This design was run with a modified .lib file in place of the original IHP SG13G2 PDK's. Gate delays, capacitances and power were changed (see the excerpt below), so these are not the results of the original IHP SG13G2. The PDK's .lef, .gds and wire RC files are unchanged.

`src/rtl/timer_pkg.sv`:
```
// Shared types and default sizes for the timing/utility library counters.
package timer_pkg;

  typedef enum logic {
    IDLE = 1'b0,
    RUN  = 1'b1
  } state_e;

  localparam int DEF_WIDTH      = 8;
  localparam int DEF_PRESCALE_W = 4;

endpackage : timer_pkg

```
`src/rtl/tick_gen.sv`:
```
// Prescaler: emits a one-cycle tick every divide+1 clocks while run is high.
// clear restarts the division phase and suppresses the tick for that cycle.
module tick_gen #(
  parameter int PRESCALE_W = timer_pkg::DEF_PRESCALE_W
) (
  input  logic                  clk,
  input  logic                  reset,
  input  logic                  clear,
  input  logic                  run,
  input  logic [PRESCALE_W-1:0] divide,
  output logic                  tick
);

  logic [PRESCALE_W-1:0] cnt_q, cnt_d;

  // Tick when the phase counter reaches the divide setting; counter wraps to 0 there.
  always_comb begin
    cnt_d = cnt_q;
    tick  = 1'b0;
    if (clear) begin
      cnt_d = '0;
    end else if (run) begin
      if (cnt_q == divide) begin
        tick  = 1'b1;
        cnt_d = '0;
      end else begin
        cnt_d = cnt_q + PRESCALE_W'(1);
      end
    end
  end

  // Phase counter register; holds while not running.
  always_ff @(posedge clk) begin
    if (reset) cnt_q <= '0;
    else       cnt_q <= cnt_d;
  end

endmodule : tick_gen

```
`src/rtl/down_timer.sv`:
```
// Loadable down-counter with prescaled tick, one-shot/periodic reload and
// a one-cycle expiry pulse when the count is consumed at zero.
module down_timer
  import timer_pkg::*;
#(
  parameter int WIDTH      = DEF_WIDTH,
  parameter int PRESCALE_W = DEF_PRESCALE_W
) (
  input  logic                  clk,
  input  logic                  reset,
  input  logic                  start,
  input  logic                  stop,
  input  logic [WIDTH-1:0]      load_val,
  input  logic                  periodic,
  input  logic [PRESCALE_W-1:0] prescale,
  output logic [WIDTH-1:0]      count,
  output logic                  busy,
  output logic                  expired
);

  state_e                state_q, state_d;
  logic [WIDTH-1:0]      count_q, count_d;
  logic                  expired_q, expired_d;
  logic [WIDTH-1:0]      ld_q, ld_d;
  logic                  per_q, per_d;
  logic [PRESCALE_W-1:0] pre_q, pre_d;
  logic                  start_acc;
  logic                  tick;

  // stop dominates start, so a simultaneous pair never restarts the prescaler
  assign start_acc = start && !stop;

  tick_gen #(.PRESCALE_W(PRESCALE_W)) u_tick (
    .clk    (clk),
    .reset  (reset),
    .clear  (start_acc),
    .run    (state_q == RUN),
    .divide (pre_q),
    .tick   (tick)
  );

  // Next-state: stop > start > tick-driven count/expiry.
  always_comb begin
    state_d   = state_q;
    count_d   = count_q;
    expired_d = 1'b0;
    ld_d      = ld_q;
    per_d     = per_q;
    pre_d     = pre_q;
    if (stop) begin
      // abort holds the count where it is; no expiry even if a tick lands here
      if (state_q == RUN) state_d = IDLE;
    end else if (start) begin
      state_d = RUN;
      count_d = load_val;
      ld_d    = load_val;
      per_d   = periodic;
      pre_d   = prescale;
    end else if (state_q == RUN && tick) begin
      if (count_q != '0) begin
        count_d = count_q - WIDTH'(1);
      end else begin
        // zero is terminal: reload or park at 0, never wrap
        expired_d = 1'b1;
        if (per_q) count_d = ld_q;
        else       state_d = IDLE;
      end
    end
  end

  // State, count, pulse and latched configuration registers.
  always_ff @(posedge clk) begin
    if (reset) begin
      state_q   <= IDLE;
      count_q   <= '0;
      expired_q <= 1'b0;
      ld_q      <= '0;
      per_q     <= 1'b0;
      pre_q     <= '0;
    end else begin
      state_q   <= state_d;
      count_q   <= count_d;
      expired_q <= expired_d;
      ld_q      <= ld_d;
      per_q     <= per_d;
      pre_q     <= pre_d;
    end
  end

  assign count   = count_q;
  assign busy    = (state_q == RUN);
  assign expired = expired_q;

endmodule : down_timer

```
`config.mk`:
```
export PLATFORM = ihp-sg13g2
export DESIGN_NAME = down_timer
export DESIGN_NICKNAME = d
export VERILOG_FILES = /design/src/rtl/timer_pkg.sv /design/src/rtl/tick_gen.sv /design/src/rtl/down_timer.sv
export SDC_FILE = /design/constraint.sdc
export NUM_CORES = 1
export LEC_CHECK = 0
export CAP_MARGIN = 20
export CELL_PAD_IN_SITES_DETAIL_PLACEMENT = 0
export CELL_PAD_IN_SITES_GLOBAL_PLACEMENT = 1
export CORE_ASPECT_RATIO = 1.4
export CORE_UTILIZATION = 48
export CTS_CLUSTER_DIAMETER = 120
export DETAILED_ROUTE_END_ITERATION = 12
export DONT_BUFFER_PORTS = 1
export GPL_ROUTABILITY_DRIVEN = 0
export LIB_FILES = /design/modified/sg13g2_stdcell_typ_1p20V_25C.lib
export PLACE_DENSITY = 0.87
export SLEW_MARGIN = 20
export SYNTH_ARGS = -nofsm -noshare
export SYNTH_HDL_FRONTEND = slang
export SYNTH_HIERARCHICAL = 1
export SYNTH_SLANG_ARGS = --single-unit
```
`constraint.sdc`:
```
create_clock -name clk -period 1 [get_ports clk]
set_input_delay 0.05 -clock clk [delete_from_list [all_inputs] [get_ports clk]]
set_output_delay 0.05 -clock clk [all_outputs]
set_load 0.05 [all_outputs]
```
`ihp-sg13g2_excerpts/config.mk`:
```
# From ihp-sg13g2/config.mk (excerpt)
# The design's config.mk overrides what is set with ?=.
export DONT_USE_CELLS += \
sg13g2_lgcp_1 \
sg13g2_sighold \
sg13g2_slgcp_1 \
sg13g2_dfrbp_2
export CORE_MARGIN ?= 17.5
export PLACE_DENSITY ?= 0.65
export MIN_ROUTING_LAYER    ?= Metal2
export MAX_ROUTING_LAYER    ?= Metal5
```
`ihp-sg13g2_excerpts/tech.lef`:
```
# From ihp-sg13g2/lef/sg13g2_tech.lef (excerpt)
LAYER Metal2
  TYPE ROUTING ;
  DIRECTION VERTICAL ;
  PITCH 0.48 ;
  WIDTH 0.20 ;
END Metal2
LAYER Metal3
  TYPE ROUTING ;
  DIRECTION HORIZONTAL ;
  PITCH 0.42 ;
  WIDTH 0.20 ;
END Metal3
LAYER Metal4
  TYPE ROUTING ;
  DIRECTION VERTICAL ;
  PITCH 0.48 ;
  WIDTH 0.20 ;
END Metal4
LAYER Metal5
  TYPE ROUTING ;
  DIRECTION HORIZONTAL ;
  PITCH 0.42 ;
  WIDTH 0.20 ;
END Metal5
# From ihp-sg13g2/lef/sg13g2_stdcell.lef (excerpt)
SITE CoreSite
  CLASS CORE ;
  SIZE 0.48 BY 3.78 ;
END CoreSite
```
`ihp-sg13g2_excerpts/setRC.tcl`:
```
# From ihp-sg13g2/setRC.tcl (excerpt)
# Resistance in kohm and capacitance in pF, per um of wire. Final timing uses extracted values instead.
set_layer_rc -layer Metal2 -resistance 2.53519E-03 -capacitance 1.69121E-04
set_layer_rc -layer Metal3 -resistance 1.54329E-03 -capacitance 1.82832E-04
set_layer_rc -layer Metal4 -resistance 6.31424E-04 -capacitance 1.66454E-04
set_layer_rc -layer Metal5 -resistance 6.84051E-04 -capacitance 8.57431E-05
set_wire_rc -signal -resistance 2.07259E-03 -capacitance 1.73072E-04
set_wire_rc -clock -resistance 2.48603E-03 -capacitance 1.44812E-04
```
`ihp-sg13g2_excerpts/modified/cells.lib`:
```
/* modified .lib (not the original values) */
/* An excerpt, not the whole library; the values are the modified ones that the flow read. It holds,
   for a selection of cell families, the type with the most instances after synthesis (run 1). Some
   cells of the worst setup path after synthesis (run 1) are included. Some of that path's arcs have
   their delay table, with only the index points near the path's slews and loads. The other tables
   are samples, cut to their first index points. Everything else is left out. */
/* /design/modified/sg13g2_stdcell_typ_1p20V_25C.lib (modified) */
library (sg13g2_stdcell_typ_1p20V_25C) {
  delay_model : table_lookup;
  capacitive_load_unit (1,pf);
  leakage_power_unit : "1pW";
  time_unit : "1ns";
  voltage_unit : "1V";
  nom_voltage : 1.2;
  power_lut_template (POWER_7x7ds1) {
    variable_1 : input_transition_time;
    variable_2 : total_output_net_capacitance;
  }
  lu_table_template (TIMING_DELAY_7x7ds1) {
    variable_1 : input_net_transition;
    variable_2 : total_output_net_capacitance;
  }
  power_lut_template (passive_POWER_7x1ds1) {
    variable_1 : input_transition_time;
  }
  cell (sg13g2_a21oi_1) {
    area : 9.072;
    cell_leakage_power : 72.1205;
    pin (Y) {
      direction : "output";
      function : "!((A1*A2)+B1)";
      timing () {
        related_pin : "A2";
        timing_sense : negative_unate;
        timing_type : combinational;
        cell_fall (TIMING_DELAY_7x7ds1) {
          index_1 ("0.0186, 0.0966");
          index_2 ("0.001, 0.0234");
          values ( \
            "0.0292967, 0.0926228", \
            "0.0485919, 0.117641" \
          );
        }
      }
      internal_power () {
        related_pin : "B1";
        rise_power (POWER_7x7ds1) {
          index_1 ("0.0186, 0.0966, 0.174");
          index_2 ("0.001, 0.0234");
          values ( \
            "0.00205045, 0.00245955", \
            "0.0019961, 0.00223201", \
            "0.0021369, 0.00216202" \
          );
        }
      }
    }
    pin (A1) {
      direction : "input";
      capacitance : 0.00289336;
    }
    pin (A2) {
      direction : "input";
      capacitance : 0.00292751;
    }
    pin (B1) {
      direction : "input";
      capacitance : 0.00276316;
    }
  }
  cell (sg13g2_and2_1) {
    area : 9.072;
    cell_leakage_power : 108.712;
    pin (X) {
      direction : "output";
      function : "(A*B)";
      timing () {
        related_pin : "A";
        timing_sense : positive_unate;
        timing_type : combinational;
        cell_rise (TIMING_DELAY_7x7ds1) {
          index_1 ("0.174, 0.3294, 0.6408");
          index_2 ("0.001, 0.0234");
          values ( \
            "0.0956888, 0.152156", \
            "0.119573, 0.178374", \
            "0.15142, 0.21603" \
          );
        }
      }
    }
    pin (A) {
      direction : "input";
      capacitance : 0.00167809;
    }
    pin (B) {
      direction : "input";
      capacitance : 0.00167384;
    }
  }
  cell (sg13g2_buf_1) {
    area : 7.2576;
    cell_leakage_power : 98.1821;
    pin (X) {
      direction : "output";
      function : "A";
      timing () {
        related_pin : "A";
        timing_sense : positive_unate;
        timing_type : combinational;
        cell_rise (TIMING_DELAY_7x7ds1) {
          index_1 ("0.0186, 0.0966");
          index_2 ("0.001, 0.0234, 0.039");
          values ( \
            "0.0487069, 0.113009, 0.155713", \
            "0.0813148, 0.146243, 0.189017" \
          );
        }
      }
    }
    pin (A) {
      direction : "input";
      capacitance : 0.00208232;
    }
  }
  cell (sg13g2_dfrbpq_1) {
    area : 48.9888;
    cell_leakage_power : 352.256;
    pin (Q) {
      direction : "output";
      function : "IQ";
      timing () {
        related_pin : "CLK";
        timing_sense : non_unate;
        timing_type : rising_edge;
        cell_rise (TIMING_DELAY_7x7ds1) {
          index_1 ("0.0186, 0.0966");
          index_2 ("0.039, 0.0648, 0.108");
          values ( \
            "0.203951, 0.259291, 0.351339", \
            "0.233413, 0.288477, 0.380586" \
          );
        }
      }
    }
    pin (CLK) {
      direction : "input";
      capacitance : 0.00243732;
      internal_power () {
        rise_power (passive_POWER_7x1ds1) {
          index_1 ("0.0186, 0.0966");
          values ( \
            "0.0102735, 0.00991427" \
          );
        }
      }
    }
    pin (D) {
      direction : "input";
      capacitance : 0.00124927;
    }
    pin (RESET_B) {
      direction : "input";
      capacitance : 0.00447626;
    }
    ff (IQ,IQN) {
      clear : "RESET_B'";
      clocked_on : "CLK";
      next_state : "D";
    }
  }
  cell (sg13g2_inv_1) {
    area : 5.4432;
    cell_leakage_power : 57.9629;
    pin (Y) {
      direction : "output";
      function : "!(A)";
      timing () {
        related_pin : "A";
        timing_sense : negative_unate;
        timing_type : combinational;
        cell_rise (TIMING_DELAY_7x7ds1) {
          index_1 ("0.0186, 0.0966");
          index_2 ("0.001, 0.0234");
          values ( \
            "0.0217986, 0.0899907", \
            "0.0422234, 0.135022" \
          );
        }
      }
    }
    pin (A) {
      direction : "input";
      capacitance : 0.00235131;
    }
  }
  cell (sg13g2_nand2_1) {
    area : 7.2576;
    cell_leakage_power : 82.0581;
    pin (Y) {
      direction : "output";
      function : "!(A*B)";
      timing () {
        related_pin : "A";
        timing_sense : negative_unate;
        timing_type : combinational;
        cell_rise (TIMING_DELAY_7x7ds1) {
          index_1 ("0.0186, 0.0966, 0.174");
          index_2 ("0.001, 0.0234, 0.039");
          values ( \
            "0.0199918, 0.0764371, 0.114484", \
            "0.0384609, 0.113971, 0.153376", \
            "0.0476778, 0.143711, 0.187822" \
          );
        }
      }
      internal_power () {
        related_pin : "B";
        rise_power (POWER_7x7ds1) {
          index_1 ("0.0186, 0.0966, 0.174");
          index_2 ("0.001, 0.0234, 0.039");
          values ( \
            "0.00132352, 0.00142363, 0.00140688", \
            "0.00122002, 0.00133127, 0.00133479", \
            "0.00129895, 0.00128942, 0.0013146" \
          );
        }
      }
    }
    pin (A) {
      direction : "input";
      capacitance : 0.00236646;
    }
    pin (B) {
      direction : "input";
      capacitance : 0.00244206;
    }
  }
  cell (sg13g2_nor3_1) {
    area : 9.072;
    pin (Y) {
      direction : "output";
      function : "!(A+B+C)";
      timing () {
        related_pin : "C";
        timing_sense : negative_unate;
        timing_type : combinational;
        cell_rise (TIMING_DELAY_7x7ds1) {
          index_1 ("0.0186, 0.0966");
          index_2 ("0.001, 0.0234, 0.039");
          values ( \
            "0.0577185, 0.268698, 0.412143", \
            "0.0839244, 0.299586, 0.443594" \
          );
        }
      }
    }
    pin (A) {
      direction : "input";
      capacitance : 0.00289054;
    }
    pin (B) {
      direction : "input";
      capacitance : 0.00290137;
    }
    pin (C) {
      direction : "input";
      capacitance : 0.00278281;
    }
  }
  cell (sg13g2_nor4_1) {
    area : 10.8864;
    cell_leakage_power : 98.7642;
    pin (Y) {
      direction : "output";
      function : "!(A+B+C+D)";
    }
    pin (A) {
      direction : "input";
      capacitance : 0.00286728;
    }
    pin (B) {
      direction : "input";
      capacitance : 0.00288288;
    }
    pin (C) {
      direction : "input";
      capacitance : 0.00285344;
    }
    pin (D) {
      direction : "input";
      capacitance : 0.00271929;
    }
  }
  cell (sg13g2_o21ai_1) {
    area : 9.072;
    cell_leakage_power : 167.165;
    pin (Y) {
      direction : "output";
      function : "!((A1+A2)*B1)";
      timing () {
        related_pin : "A2";
        timing_sense : negative_unate;
        timing_type : combinational;
        cell_fall (TIMING_DELAY_7x7ds1) {
          index_1 ("0.0186, 0.0966");
          index_2 ("0.001, 0.0234");
          values ( \
            "0.0369631, 0.125653", \
            "0.0588117, 0.158617" \
          );
        }
      }
    }
    pin (A1) {
      direction : "input";
      capacitance : 0.00225894;
    }
    pin (A2) {
      direction : "input";
      capacitance : 0.0022382;
    }
    pin (B1) {
      direction : "input";
      capacitance : 0.00215045;
    }
  }
  cell (sg13g2_or3_1) {
    area : 12.7008;
    cell_leakage_power : 86.5653;
    pin (X) {
      direction : "output";
      function : "(A+B+C)";
      timing () {
        related_pin : "A";
        timing_sense : positive_unate;
        timing_type : combinational;
        cell_rise (TIMING_DELAY_7x7ds1) {
          index_1 ("0.0186, 0.0966");
          index_2 ("0.001, 0.0234");
          values ( \
            "0.050354, 0.103114", \
            "0.0822448, 0.135312" \
          );
        }
      }
    }
    pin (A) {
      direction : "input";
      capacitance : 0.00176408;
    }
    pin (B) {
      direction : "input";
      capacitance : 0.00171879;
    }
    pin (C) {
      direction : "input";
      capacitance : 0.00163409;
    }
  }
  cell (sg13g2_tiehi) {
    area : 7.2576;
    cell_leakage_power : 59.8081;
    pin (L_HI) {
      direction : "output";
      function : "1";
    }
  }
  cell (sg13g2_xor2_1) {
    area : 14.5152;
    cell_leakage_power : 197.754;
    pin (X) {
      direction : "output";
      function : "(A^B)";
      timing () {
        related_pin : "A";
        timing_sense : non_unate;
        timing_type : combinational;
        cell_rise (TIMING_DELAY_7x7ds1) {
          index_1 ("0.0186, 0.0966, 0.174");
          index_2 ("0.001, 0.0234");
          values ( \
            "0.0405211, 0.13156", \
            "0.0602643, 0.154399", \
            "0.0723465, 0.173625" \
          );
        }
      }
    }
    pin (A) {
      direction : "input";
      capacitance : 0.0042515;
    }
    pin (B) {
      direction : "input";
      capacitance : 0.00380035;
    }
  }
}
```
(results with the modified .lib)
Word-level counts from Yosys, hierarchy flattened
Cells that the tools add are included.
{"block": "op_classes", "addsub": 2, "n_eq_ne": 3, "muxes": 13, "bitwise_logic": 2, "n_reduce_logical": 12}
{"cell": "8-bit two-way mux", "count": 4}
{"cell": "1-bit two-way mux", "count": 8}
{"cell": "8-bit nonzero test", "count": 1}
{"cell": "8-bit by 1-bit subtractor with 8-bit output, second input constant", "count": 1}
{"cell": "3-bit AND reduction", "count": 2}
{"cell": "4-bit by 1-bit adder with 4-bit output, second input constant", "count": 1}
{"cell": "4-bit == test", "count": 1}
{"cell": "4-bit two-way mux", "count": 1}
{"cell": "2-bit != test, second input constant", "count": 2}
{"cell": "2-bit OR reduction", "count": 2}
{"cell": "4-bit OR reduction", "count": 1}
{"cell": "3-bit nonzero test", "count": 1}
{"cell": "1-bit logical AND", "count": 2}
{"cell": "1-bit NOT", "count": 2}
{"cell": "2-bit AND reduction", "count": 1}
{"cell": "2-bit nonzero test", "count": 1}
{"cell": "1-bit logical NOT", "count": 1}
{"block": "totals", "reg_bits": 27, "in_bits": 17, "out_inout_bits": 10, "elab_cells": 39}

Longest topological paths before layout
Gate-level depths: netlist (run 1).
{"block": "depth", "depth_word": 7, "mapped_depth": 10, "mapped_depth_nobuf": 8}

Cells and area by module
Netlist (run 1), hierarchy kept.
{"mod": "down_timer", "n_inst": 1, "cells_per_inst": 148, "area_per_inst_um2": 2249.8, "seq_area_each_um2": 1126.7}
{"mod": "tick_gen", "n_inst": 1, "cells_per_inst": 30, "area_per_inst_um2": 475.4, "seq_area_each_um2": 196.0}

Least setup slack after synthesis (run 1)
Ideal clock, no wire load.
{"block": "synth_path", "kind": "register to register", "start": "register state_q (netlist: busy)", "end": "register count_q[1] (netlist: count[1])", "setup_time_ns": 0.091, "t_arrival_ns": 0.967, "required_time_ns": 0.909, "slack_ns": -0.058, "path_stages_with_launch": 9, "cell_sequence": "dfrbpq_1 and2_1 buf_1 and3_1 a21oi_1 nor3_1 buf_4 o21ai_1 a21oi_1"}
{"block": "synth_between", "elab_chain_cells": 5}
{"element": "start: declaration", "line": "down_timer.sv:21", "rtl": "state_e state_q, state_d;"}
{"element": "start signal: assignment", "line": "down_timer.sv:81", "rtl": "state_q <= state_d;"}
{"element": "1-bit two-way mux", "line": "tick_gen.sv:22", "rtl": "end else if (run) begin"}
{"element": "1-bit two-way mux", "line": "tick_gen.sv:20", "rtl": "if (clear) begin"}
{"element": "via tick", "line": "down_timer.sv:28", "rtl": "logic tick;"}
{"element": "1-bit logical AND", "line": "down_timer.sv:59", "rtl": "end else if (state_q == RUN && tick) begin"}
{"element": "2-bit nonzero test (no line)"}
{"element": "3-bit AND reduction (no line)"}
{"element": "end signal: assignment", "line": "down_timer.sv:82", "rtl": "count_q <= count_d;"}
{"element": "end: declaration", "line": "down_timer.sv:22", "rtl": "logic [WIDTH-1:0] count_q, count_d;"}
The timed path passes the listed nets, and every way through them passes these cells.
A chain may end at the register's enable or synchronous reset.

Final worst setup path (run 1)
{"block": "layout_path", "start": "register u_tick.cnt_q[1]", "end": "register count_q[1] (netlist: count[1])"}
{"block": "layout_between", "elab_chain_cells": 7}
{"element": "start: declaration", "line": "tick_gen.sv:14", "rtl": "logic [PRESCALE_W-1:0] cnt_q, cnt_d;"}
{"element": "start signal: assignment", "line": "tick_gen.sv:35", "rtl": "else cnt_q <= cnt_d;"}
{"element": "4-bit == test", "line": "tick_gen.sv:23", "rtl": "if (cnt_q == divide) begin"}
{"element": "1-bit two-way mux", "line": "tick_gen.sv:23"}
{"element": "1-bit two-way mux", "line": "tick_gen.sv:22"}
{"element": "1-bit two-way mux", "line": "tick_gen.sv:20"}
{"element": "via tick", "line": "down_timer.sv:28"}
{"element": "1-bit logical AND", "line": "down_timer.sv:59"}
{"element": "2-bit nonzero test (no line)"}
{"element": "3-bit AND reduction (no line)"}
The timed path passes the listed nets, and every way through them passes these cells.

Use of the excerpt's cells after synthesis (run 1)
{"cell": "nand2_1", "count": 37, "area_um2": 268.5}
{"cell": "a21oi_1", "count": 30, "area_um2": 272.2}
{"cell": "dfrbpq_1", "count": 27, "area_um2": 1322.7}
{"cell": "o21ai_1", "count": 10, "area_um2": 90.7}
{"cell": "buf_1", "count": 7, "area_um2": 50.8}
{"cell": "inv_1", "count": 6, "area_um2": 32.7}
{"cell": "xor2_1", "count": 5, "area_um2": 72.6}
{"cell": "or3_1", "count": 4, "area_um2": 50.8}
{"cell": "nor4_1", "count": 4, "area_um2": 43.5}
{"cell": "and2_1", "count": 4, "area_um2": 36.3}
{"cell": "nor3_1", "count": 4, "area_um2": 36.3}
{"cell": "tiehi", "count": 2, "area_um2": 14.5}
{"cell": "other types (18)", "count": 38, "area_um2": 433.6}
{"cell": "all cells", "count": 178, "area_um2": 2725.2}

Cell delays on the worst setup path before layout (run 1)
Ideal clock, no wire load.
{"block": "synth_launch", "kind": "register to register", "launch_clk_at_ns": 0.0000}
{"cell": "dfrbpq_1", "arc": "CLK -> Q", "edges": "rise -> rise", "input_slew_ns": 0.0000, "fanout": 9, "load_pF": 0.0718, "cell_delay_ns": 0.2672, "t_out_ns": 0.2672}
{"cell": "and2_1", "arc": "A -> X", "edges": "rise -> rise", "input_slew_ns": 0.2288, "fanout": 1, "load_pF": 0.0021, "cell_delay_ns": 0.1069, "t_out_ns": 0.3742}
{"cell": "buf_1", "arc": "A -> X", "edges": "rise -> rise", "input_slew_ns": 0.0247, "fanout": 5, "load_pF": 0.0135, "cell_delay_ns": 0.0870, "t_out_ns": 0.4612}
{"cell": "and3_1", "arc": "C -> X", "edges": "rise -> rise", "input_slew_ns": 0.0631, "fanout": 3, "load_pF": 0.0079, "cell_delay_ns": 0.1143, "t_out_ns": 0.5755}
{"cell": "a21oi_1", "arc": "A2 -> Y", "edges": "rise -> fall", "input_slew_ns": 0.0417, "fanout": 2, "load_pF": 0.0043, "cell_delay_ns": 0.0445, "t_out_ns": 0.6200}
{"cell": "nor3_1", "arc": "C -> Y", "edges": "fall -> rise", "input_slew_ns": 0.0539, "fanout": 2, "load_pF": 0.0059, "cell_delay_ns": 0.1163, "t_out_ns": 0.7363}
{"cell": "buf_4", "arc": "A -> X", "edges": "rise -> rise", "input_slew_ns": 0.1229, "fanout": 10, "load_pF": 0.0249, "cell_delay_ns": 0.1398, "t_out_ns": 0.8761}
{"cell": "o21ai_1", "arc": "A2 -> Y", "edges": "rise -> fall", "input_slew_ns": 0.0450, "fanout": 1, "load_pF": 0.0027, "cell_delay_ns": 0.0513, "t_out_ns": 0.9275}
{"cell": "a21oi_1", "arc": "B1 -> Y", "edges": "fall -> rise", "input_slew_ns": 0.0548, "fanout": 1, "load_pF": 0.0012, "cell_delay_ns": 0.0391, "t_out_ns": 0.9666}
{"block": "synth_path_end", "t_arrival_ns": 0.9666, "required_time_ns": 0.9086, "slack_ns": -0.0580}

(results with the modified .lib)
==> results of run 1 <==
-- logic make-up (layout without fill, tap and decap cells) --
logic type / Yosys count / after routing
buf+inv: 16 / 61
other cells: 2 / 27
simple gates: 79 / 79
xor+xnor: 6 / 6
flops: 27 / 27
compound gates: 48 / 48
-- layout by cell type (no fill, tap or decap), drive strengths merged --
cell,Yosys,layout
a21o,1,1
a21oi,30,30
a221oi,5,5
a22oi,2,2
and2,4,4
and3,1,1
buf,10,31
dfrbpq,27,27
dlygate4sd3,0,24
inv,6,6
nand2,37,37
nand2b,5,5
nand3,2,2
nand3b,1,1
nand4,3,3
nor2,4,4
nor2b,1,1
nor3,5,5
nor4,5,5
o21ai,10,10
or2,5,5
or3,4,4
or4,2,2
tiehi,2,27
xnor2,1,1
xor2,5,5
-- power by group through the flow --
stage	clock, W	sequential (W)	combinational, W
floorplan	0	0.00148	0.000159
global placement	0	0.00145	0.000232
detailed placement	0	0.00145	0.000238
CTS	0.000376	0.00143	0.000275
global route	0.000416	0.00143	0.000325
finish	0.000366	0.00143	0.000295
-- cell type report --
class	instances	area, sq um
clock buffers	8	96.2
fillers	287	2010
inverters	6	32.7
multi-input cells	133	1280
flip-flops and latches	27	1330
tie cells	27	196
repair buffers	47	564
-- registers in the layout, summed over array words and instances, names as in the netlist --
name / count
count: 8
ld_q: 8
pre_q: 4
u_tick/cnt_q: 4
busy: 1
expired: 1
per_q: 1
-- per-layer routing --
layer	vias up	routed length (um)	global-route usage	share of wire
Metal5	-	0	0	0
Metal2	687	3460	0.190	0.58
Metal3	50	2310	0.0934	0.39
Metal4	0	180	0	0.030
Metal1	754	-	-	-
-- metrics by stage --
| step | std cells | total power, W | utilization | instance area, sq um | hold WS, ps |
|---|---|---|---|---|---|
| floorplan | 203 | 0.00164 | - | 2910 | 101 |
| global placement | 212 | 0.00168 | 0.537 | 2960 | 94.6 |
| detailed placement | 212 | 0.00169 | 0.537 | 2960 | 94.2 |
| CTS | 242 | 0.00208 | 0.620 | 3410 | -101 |
| global route | 248 | 0.00217 | 0.634 | 3490 | 3.05 |
| finish | 248 | 0.00209 | 0.634 | 3490 | -0.397 |
-- cells in the mapped netlist, drive strengths merged --
master / number
buf: 10
xor2: 5
nor3: 5
nor2: 4
nand2b: 5
xnor2: 1
and3: 1
nand2: 37
a21oi: 30
tiehi: 2
dfrbpq: 27
or3: 4
or2: 5
o21ai: 10
inv: 6
nand3: 2
a221oi: 5
nor4: 5
a21o: 1
nand4: 3
nor2b: 1
nand3b: 1
and2: 4
or4: 2
a22oi: 2
-- worst max-delay path by stage --
stage | depth (start not counted) | endpoint | startpoint | slack, ps
3_3_place_gp | 8 | count[1]$_SDFFE_PP0P_ | pre_q[2]$_SDFFE_PP0P_ | 50
5_1_grt | 8 | count[1]$_SDFFE_PP0P_ | u_tick/cnt_q[1]$_SDFFE_PP0P_ | -80
2_1_floorplan | 7 | count[1]$_SDFFE_PP0P_ | count[0]$_SDFFE_PP0P_ | 20
4_1_cts | 8 | count[0]$_SDFFE_PP0P_ | u_tick/cnt_q[2]$_SDFFE_PP0P_ | -20
6_report | 8 | count[1]$_SDFFE_PP0P_ | u_tick/cnt_q[1]$_SDFFE_PP0P_ | -10
3_5_place_dp | 8 | count[1]$_SDFFE_PP0P_ | u_tick/cnt_q[2]$_SDFFE_PP0P_ | 2
-- worst min-delay path: stages --
cell	delay, ps
a21oi_1	10
o21ai_1	70
a21oi_1	30
-- timing repair --
action | in CTS | in global routing
hold buffers | 22 | 2
setup buffers | 0 | 4
setup endpoints to repair | 5 | 8
pin swaps | 0 | 2
gates cloned | 0 | 0
resized for setup | 0 | 5
hold endpoints to repair | 26 | 7
==> impl_metrics.yaml, run 1 <==
synthesis:
  largest_family_of_logic_cells_by_synthesized_area: "simple AND/OR/NAND/NOR gates"
  synth-xor-area-share: 0.0320
  yosysUniqueCellTypes: 30
  synthesis.area_per_instance_sq_um: 15.3
  synthDominantCellAreaShare: 0.485
  synth-seq-area-share: 0.485
  fraction_of_the_mapped_netlist_area_in_compound_gates: 0.172
  synth.ff_latch_count: 27
  synthDominantAreaCellType: "dfrbpq_1"
  syn-instance-count: 178
  synth_simple_gate_area_frac: 0.260
  post_synth_instance_area_sq_um: 2730
  synth.area.mux_share: 0
  yosys-top-cells-area: "dfrbpq_1 (49%), a21oi_1 (10%), nand2_1 (9.9%)"
  synth-warning-count: 4
critical_path:
  critPathCaptureType: "register"
  reg2reg_depth: 8
  largest_stage_delay_on_the_critical_path_ps: 160
  crit_path_start_kind: "register"
  timing.critical_path.mode_cell: "nor3_2"
  rrSetupSlack_ps: -10
  worst_ep_arrival_time_ps: 1110
  critPathBufInv: 1
  timing.rr.end: "count[1]$_SDFFE_PP0P_"
  path_class: "reg -> reg"
  critical_path.reg2reg.startpoint: "u_tick/cnt_q[1]$_SDFFE_PP0P_"
  worst_ep_required_time_ps: 1100
  critical_path.top_delay_family: "simple AND/OR/NAND/NOR gates"
  crit_slowest_cell: "dfrbpq_2"
  path_cells: "xor2_1 > nor3_2 > and3_1 > a21oi_2 > nor3_2 > buf_2 > o21ai_1 > a21oi_1"
  critical_path_peak_fanout: 5
cts:
  cts_made_buffers: 5
  cts_max_level: 2
  cts.sinks: 27
  cts_tree: "done"
  root_buffer: "buf_4"
  clock_network_latency_to_the_later_pin_of_the_worst_skew_pair_ps: 190
  clk_transition_reported_paths_ps: 50
  cts_buffer_depth: 2
flow_run:
  max-cap-violations: 0
worst_hold_path:
  min_delay_worst_endpoint: "count[5]$_SDFFE_PP0P_"
  worstHoldStart: "start"
  worstHoldPathCells: 3
  worstHoldPathType: "in -> reg"
power_and_ir_drop:
  p_int_w: 0.00166
  share_clk_of_total_power: 0.175
  switching_share: 0.209
  standby_leakage_power_nw: 140
  power-per-cell-area_nw_per_um2: 599
  pwr-share-comb: 0.141
  power.sequential.fraction: 0.684
  vdd_ir_drop_max_v: 0.00611
  p_switching_w: 0.000437
sta:
  slew_violations: 0
  timing.setup.tns_ps: -11.0
  setup_viol: 1
  final_hold_fails: 1
  finClkSkew_ps: 7.97
  period_needed_ps: 1010
  period_share: 1.01
  slew_headroom: 0.889
  fanout_violations: 0
  grt_setup_unrepaired: "true"
  max_freq_mhz: 989
  hold_slack_ps: -0.397
  tightestPinTransition_ps: 277
  final_critical_path_setup_slack_ps: -11.0
floorplanning:
  taps_inserted: 0
  die_area_sq_um: 12300
  die-height_um: 124
  fp.dieW_um: 98.7
  core.rowCount: 23
  design.portCount: 27
  start_util: 0.495
  coreArea_sq_um: 5510
global_routing:
  grt_antenna_before_repair: 0
  globalRouteOverflowTotal: 0
  globalRouteTotalUtil: 0.0684
  grt_max_degree: 23
  grt_pass1_wl_um: 9040
  grt_pass1_vias: 1366
status:
  violations: "negative hold slack, negative setup slack"
  run_status: "finished with violations"
cells_and_area:
  drive_gt1_frac: 0.0645
  final_net_count: 264
  number_of_antenna_diodes: 0
  synthToLayoutAreaGrowth_pct: 28.2
placement:
  portBuffers: 0
  preCtsSetupSlack_ps: 2.32
  post-dp-hpwl_um: 4010
drt:
  route.detailed.drc: 0
  firstDrtPassIters: 4
  vias: 1491
  vias_per_cell: 6.01
  drt-total-wl_um: 5950
  residual_antenna_violating_net_count_after_detailed_routing: 0
  drt_iter0_drc: 149
  wl_per_cell_um: 24.0
(Power assumes the default switching activity.)
==> inputs of run 2 (changes only) <==
--- a/config.mk
+++ b/config.mk
@@ -5,6 +5,7 @@
 export SDC_FILE = /design/constraint.sdc
 export NUM_CORES = 1
 export LEC_CHECK = 0
+export ABC_CLOCK_PERIOD_IN_PS = 1000
 export CAP_MARGIN = 20
 export CELL_PAD_IN_SITES_DETAIL_PLACEMENT = 0
 export CELL_PAD_IN_SITES_GLOBAL_PLACEMENT = 1
@@ -15,7 +16,7 @@
 export DONT_BUFFER_PORTS = 1
 export GPL_ROUTABILITY_DRIVEN = 0
 export LIB_FILES = /design/modified/sg13g2_stdcell_typ_1p20V_25C.lib
-export PLACE_DENSITY = 0.87
+export PLACE_DENSITY_LB_ADDON = 0.2
 export SLEW_MARGIN = 20
 export SYNTH_ARGS = -nofsm -noshare
 export SYNTH_HDL_FRONTEND = slang
(results with the modified .lib)
==> run 2 against run 1 <==
  * The flow now finishes without violations
  * Clock power decreased by 3%
  * Fmax increased by 3.1%
  * Worst setup slack improved by 30 ps
  * Count of clock-buffer cells in the layout unchanged
  * Sequential power about the same
  * Critical endpoint unchanged
==> impl_metrics.yaml, run 2 (same netlist as run 1, synthesis figures left out) <==
status:
  run_status: "finished clean"
drt:
  drt_iter0_drc: 79
  drt-total-wl_um: 5670
  vias: 1453
  wl_per_cell_um: 22.7
  vias_per_cell: 5.81
  route.detailed.drc: 0
  metal2_length_um: 3330
  metal4_length_um: 238
  residual_antenna_violating_net_count_after_detailed_routing: 0
  metal3WireLength_um: 2100
  firstDrtPassIters: 4
floorplanning:
  fp.dieW_um: 98.7
  coreArea_sq_um: 5510
  design.portCount: 27
  die_area_sq_um: 12300
  core.rowCount: 23
  taps_inserted: 0
  start_util: 0.495
  die-height_um: 124
cells_and_area:
  final_common_cell: "nand2_1"
  layout_common_cells: "nand2_1 (36), buf_1 (32), a21oi_1 (29)"
  stdcell_count: 250
  final_net_count: 266
  number_of_antenna_diodes: 0
  drive_gt1_frac: 0.0680
  synthToLayoutAreaGrowth_pct: 27.0
global_routing:
  grt_max_degree: 23
  globalRouteOverflowTotal: 0
  globalRouteTotalUtil: 0.0665
  grt_pass1_vias: 1429
  grt_antenna_before_repair: 0
  grt_pass1_wl_um: 9020
power_and_ir_drop:
  power.sequential.fraction: 0.686
  p_switching_w: 0.000426
  pwr-share-comb: 0.144
  share_clk_of_total_power: 0.170
  power-per-cell-area_nw_per_um2: 601
  vdd_ir_drop_max_v: 0.0102
  switching_share: 0.205
  p_int_w: 0.00165
  standby_leakage_power_nw: 136
cts:
  clock_network_latency_to_the_later_pin_of_the_worst_skew_pair_ps: 190
  root_buffer: "buf_4"
  clk_transition_reported_paths_ps: 50
  cts.sinks: 27
  cts_made_buffers: 5
  cts_tree: "done"
  cts_buffer_depth: 2
  cts_max_level: 2
critical_path:
  critPathCaptureType: "register"
  critical_path_peak_fanout: 4
  crit_path_start_kind: "register"
  timing.rr.end: "count[1]$_SDFFE_PP0P_"
  path_cells: "xor2_1 > nor3_2 > and3_2 > a21oi_2 > nor3_2 > buf_2 > o21ai_1 > a21oi_1"
  largest_stage_delay_on_the_critical_path_ps: 150
  critical_path.top_delay_family: "simple AND/OR/NAND/NOR gates"
  path_class: "reg -> reg"
  worst_ep_arrival_time_ps: 1070
  critical_path.reg2reg.startpoint: "pre_q[2]$_SDFFE_PP0P_"
  timing.critical_path.mode_cell: "nor3_2"
  worst_ep_required_time_ps: 1090
  reg2reg_depth: 8
  critPathBufInv: 1
  crit_slowest_cell: "dfrbpq_1"
  rrSetupSlack_ps: 20
placement:
  preCtsSetupSlack_ps: -31.5
  post-dp-hpwl_um: 4030
  portBuffers: 0
  post-place-cells: 216
sta:
  final_critical_path_setup_slack_ps: 19.4
  slew_violations: 0
  final_hold_fails: 0
  tightestPinTransition_ps: 275
  max_freq_mhz: 1020
  period_share: 0.981
  setup_viol: 0
  hold_slack_ps: 4.39
  fanout_violations: 0
  finClkSkew_ps: 6.20
  period_needed_ps: 981
  slew_headroom: 0.890
  grt_setup_unrepaired: "true"
worst_hold_path:
  worstHoldPathCells: 3
  min_delay_worst_endpoint: "count[7]$_SDFFE_PP0P_"
  worstHoldStart: "start"
  worstHoldPathType: "in -> reg"
flow_run:
  max-cap-violations: 0
## run 2: cell types whose count changed in the layout (fill, tap and decap cells not counted), sizes merged
cell,before,now
dlygate4sd3,24,17
buf,31,40
## run 2: repair_timing
action	CTS	global route
endpoints found under the hold margin	25	1
setup buffers	0	5
pin swaps	0	2
resized for setup	3	5
hold buffers	16	1
cloned	0	0
setup endpoints to repair	7	8
## run 2: stage by stage
step	total power (W)	util	setup TNS, ps	cell area, sq um
after global routing	0.00217	0.628	-193	3460
after floorplan	0.00164	-	0	2910
after global placement	0.00168	0.542	0	2990
final	0.00208	0.628	0	3460
after CTS	0.00208	0.609	0	3350
after detailed placement	0.00169	0.542	-74.1	2990
## run 2: worst max path at each step
| stage | end | from | slack, ps | cells past startpoint |
|---|---|---|---|---|
| 2_1_floorplan | count[1]$_SDFFE_PP0P_ | count[0]$_SDFFE_PP0P_ | 20 | 7 |
| 3_3_place_gp | count[7]$_SDFFE_PP0P_ | u_tick/cnt_q[2]$_SDFFE_PP0P_ | 40 | 8 |
| 3_5_place_dp | count[4]$_SDFFE_PP0P_ | u_tick/cnt_q[2]$_SDFFE_PP0P_ | -30 | 8 |
| 4_1_cts | count[4]$_SDFFE_PP0P_ | u_tick/cnt_q[2]$_SDFFE_PP0P_ | 40 | 8 |
| 5_1_grt | count[1]$_SDFFE_PP0P_ | u_tick/cnt_q[2]$_SDFFE_PP0P_ | -70 | 8 |
| 6_report | count[1]$_SDFFE_PP0P_ | pre_q[2]$_SDFFE_PP0P_ | 20 | 8 |
## run 2: tightest hold or removal path, stage by stage
cell	delay (ps)
a21oi_1	20
o21ai_1	70
a21oi_1	30
## run 2: cell type report
type | count | area [sq um]
clock buffers | 8 | 96.2
fillers | 309 | 2050
inverters | 6 | 32.7
multi-input cells | 133 | 1280
flip-flops and latches | 27 | 1330
tie cells | 27 | 196
repair buffers | 49 | 528
## run 2: power groups by stage
stage / logic (W) / registers [W] / clock network [W]
2_1_floorplan: 0.000159 / 0.00148 / 0
3_3_place_gp: 0.000239 / 0.00144 / 0
3_5_place_dp: 0.000244 / 0.00145 / 0
4_1_cts: 0.000284 / 0.00143 / 0.000369
5_1_grt: 0.000337 / 0.00143 / 0.000405
6_report: 0.000299 / 0.00143 / 0.000354
## run 2: per-layer routing
| layer | GRT usage | share of wire | vias to the layer above |
|---|---|---|---|
| Metal1 | - | - | 755 |
| Metal2 | 0.179 | 0.59 | 659 |
| Metal3 | 0.0922 | 0.37 | 39 |
| Metal4 | 0.00388 | 0.042 | 0 |
| Metal5 | 0 | 0 | - |
==> inputs of run 3 (changes only) <==
--- a/config.mk
+++ b/config.mk
@@ -9,7 +9,6 @@
 export CAP_MARGIN = 20
 export CELL_PAD_IN_SITES_DETAIL_PLACEMENT = 0
 export CELL_PAD_IN_SITES_GLOBAL_PLACEMENT = 1
-export CORE_ASPECT_RATIO = 1.4
 export CORE_UTILIZATION = 48
 export CTS_CLUSTER_DIAMETER = 120
 export DETAILED_ROUTE_END_ITERATION = 12
(results with the modified .lib)
==> run 3 against run 2 <==
  * Die area is 0.61% lower
  * Clock power barely moved
  * Non-clock buffer count fell by 5
  * Combinational power down 2%
  * Sequential power barely moved
  * Worst hold slack lost 3.4 ps
  * Worst setup slack better by 15 ps
  * Register-to-register slack about the same
  * Fmax is 1.5% higher
  * Global-route usage shrank 0.31 points
  * Sequential cell count stayed put
==> impl_metrics.yaml, run 3 (same netlist as run 1, synthesis figures left out) <==
worst_hold_path:
  worstHoldStart: "start"
  worstHoldPathType: "in -> reg"
  worstHoldPathCells: 3
  min_delay_worst_endpoint: "count[7]$_SDFFE_PP0P_"
cts:
  clk_transition_reported_paths_ps: 50
  cts_buffer_depth: 2
  cts_made_buffers: 5
  cts_max_level: 2
  clock_network_latency_to_the_later_pin_of_the_worst_skew_pair_ps: 190
  root_buffer: "buf_4"
  cts.sinks: 27
  cts_tree: "done"
power_and_ir_drop:
  total_power_w: 0.00208
  standby_leakage_power_nw: 134
  vdd_ir_drop_max_v: 0.00420
  power-per-cell-area_nw_per_um2: 607
sta:
  tightestPinTransition_ps: 285
  fanout_violations: 0
  finClkSkew_ps: 6.66
  period_share: 0.966
  final_hold_fails: 0
  setup_viol: 0
  max_freq_mhz: 1040
  timing.setup.tns_ps: 0
  hold_slack_ps: 0.939
  slew_headroom: 0.886
  final_critical_path_setup_slack_ps: 34.2
  grt_setup_unrepaired: "true"
  period_needed_ps: 966
  slew_violations: 0
drt:
  drt_iter0_drc: 97
  firstDrtPassIters: 4
  wl_per_cell_um: 22.0
  route.detailed.drc: 0
  vias: 1380
  vias_per_cell: 5.63
  drt-total-wl_um: 5380
  residual_antenna_violating_net_count_after_detailed_routing: 0
critical_path:
  path_class: "reg -> reg"
  worst_ep_required_time_ps: 1100
  worst_ep_arrival_time_ps: 1060
  critical_path.reg2reg.startpoint: "u_tick/cnt_q[1]$_SDFFE_PP0P_"
  timing.rr.end: "count[4]$_SDFFE_PP0P_"
  reg2reg_depth: 8
  crit_slowest_cell: "nor3_2"
  timing.critical_path.mode_cell: "nor3_2"
  path_cells: "xor2_1 > nor3_2 > and3_1 > a21oi_2 > nor3_2 > buf_2 > nand2b_1 > a21oi_1"
  crit_path_start_kind: "register"
  largest_stage_delay_on_the_critical_path_ps: 160
  rrSetupSlack_ps: 30
  critPathCaptureType: "register"
  critical_path_peak_fanout: 3
floorplanning:
  fp.dieW_um: 110
  core.rowCount: 19
  taps_inserted: 0
  die_area_sq_um: 12200
  coreArea_sq_um: 5380
  design.portCount: 27
  die-height_um: 110
  start_util: 0.507
cells_and_area:
  filler_cell_count: 287
  post-route-util: 0.636
  number_of_antenna_diodes: 0
  final_common_cell: "nand2_1"
  synthToLayoutAreaGrowth_pct: 25.5
  layout_common_cells: "nand2_1 (37), a21oi_1 (29), buf_1 (28)"
  drive_gt1_frac: 0.0776
  final_net_count: 261
global_routing:
  globalRouteOverflowTotal: 0
  grt_antenna_before_repair: 0
  globalRouteTotalUtil: 0.0634
  grt_pass1_vias: 1390
  grt_pass1_wl_um: 8660
  grt_max_degree: 23
placement:
  portBuffers: 0
  preCtsSetupSlack_ps: -15.5
  post-dp-hpwl_um: 3890
flow_run:
  max-cap-violations: 0
status:
  run_status: "finished clean"
[run 3: changes by cell type in the layout (fill, tap and decap cells not counted)]
cell	change
and3_2	-1
nand2_1	+1
buf_1	-4
and3_1	+1
nand2_2	-1
dlygate4sd3_1	-1
dfrbpq_1	-4
dfrbpq_2	+4
[run 3: per-layer routing]
metal	GRT usage	wire length, um
Metal2	0.158	2820
Metal3	0.103	2450
Metal4	0	110
Metal5	0	0
[run 3: repair_timing]
action,CTS,global route
gates cloned,0,0
setup buffers,0,4
setup endpoints to repair,4,8
pin swaps,0,5
gates resized for setup,1,10
hold buffers,16,0
hold endpoints to repair,26,0
[run 3: worst max-delay path by stage]
stage,depth (start not counted),slack (ps),from,endpoint
floorplan,7,20,count[0]$_SDFFE_PP0P_,count[1]$_SDFFE_PP0P_
global placement,8,60,u_tick/cnt_q[2]$_SDFFE_PP0P_,count[1]$_SDFFE_PP0P_
detailed placement,8,-20,u_tick/cnt_q[2]$_SDFFE_PP0P_,count[1]$_SDFFE_PP0P_
CTS,8,7,u_tick/cnt_q[2]$_SDFFE_PP0P_,count[1]$_SDFFE_PP0P_
global route,8,-40,u_tick/cnt_q[0]$_SDFFE_PP0P_,count[5]$_SDFFE_PP0P_
finish,8,30,u_tick/cnt_q[1]$_SDFFE_PP0P_,count[4]$_SDFFE_PP0P_
[run 3: power by group]
| group | internal [W] | total (W) | switching [W] |
|---|---|---|---|
| Sequential | 0.00141 | 0.00143 | 0.0000196 |
| Combinational | 0.000106 | 0.000293 | 0.000187 |
| Clock | 0.000138 | 0.000351 | 0.000213 |
[run 3: per-stage QoR]
| step | cells | instance area, sq um |
|---|---|---|
| 6_report | 245 | 3420 |
| 5_1_grt | 245 | 3420 |
| 4_1_cts | 237 | 3320 |
| 3_5_place_dp | 213 | 2960 |
| 3_3_place_gp | 213 | 2960 |
| 2_1_floorplan | 203 | 2910 |
[run 3: final cells by class]
cell class | instances | area [sq um] | share of cell area
timing repair buffer | 44 | 483 | 0.141
inverter | 6 | 32.7 | 0.00955
multi-input combinational | 133 | 1280 | 0.374
clock buffer | 8 | 96.2 | 0.0281
tie | 27 | 196 | 0.0573
sequential | 27 | 1330 | 0.390
[run 3: critical path, delay by kind of cell, from the launching register on]
| kind | cells | cell delay, ps |
|---|---|---|
| AND/OR/NAND/NOR | 4 | 440 |
| flip-flops | 1 | 140 |
| buffers and inverters | 1 | 130 |
| XOR/XNOR | 1 | 70 |
| AO/OA/AOI/OAI | 2 | 90 |
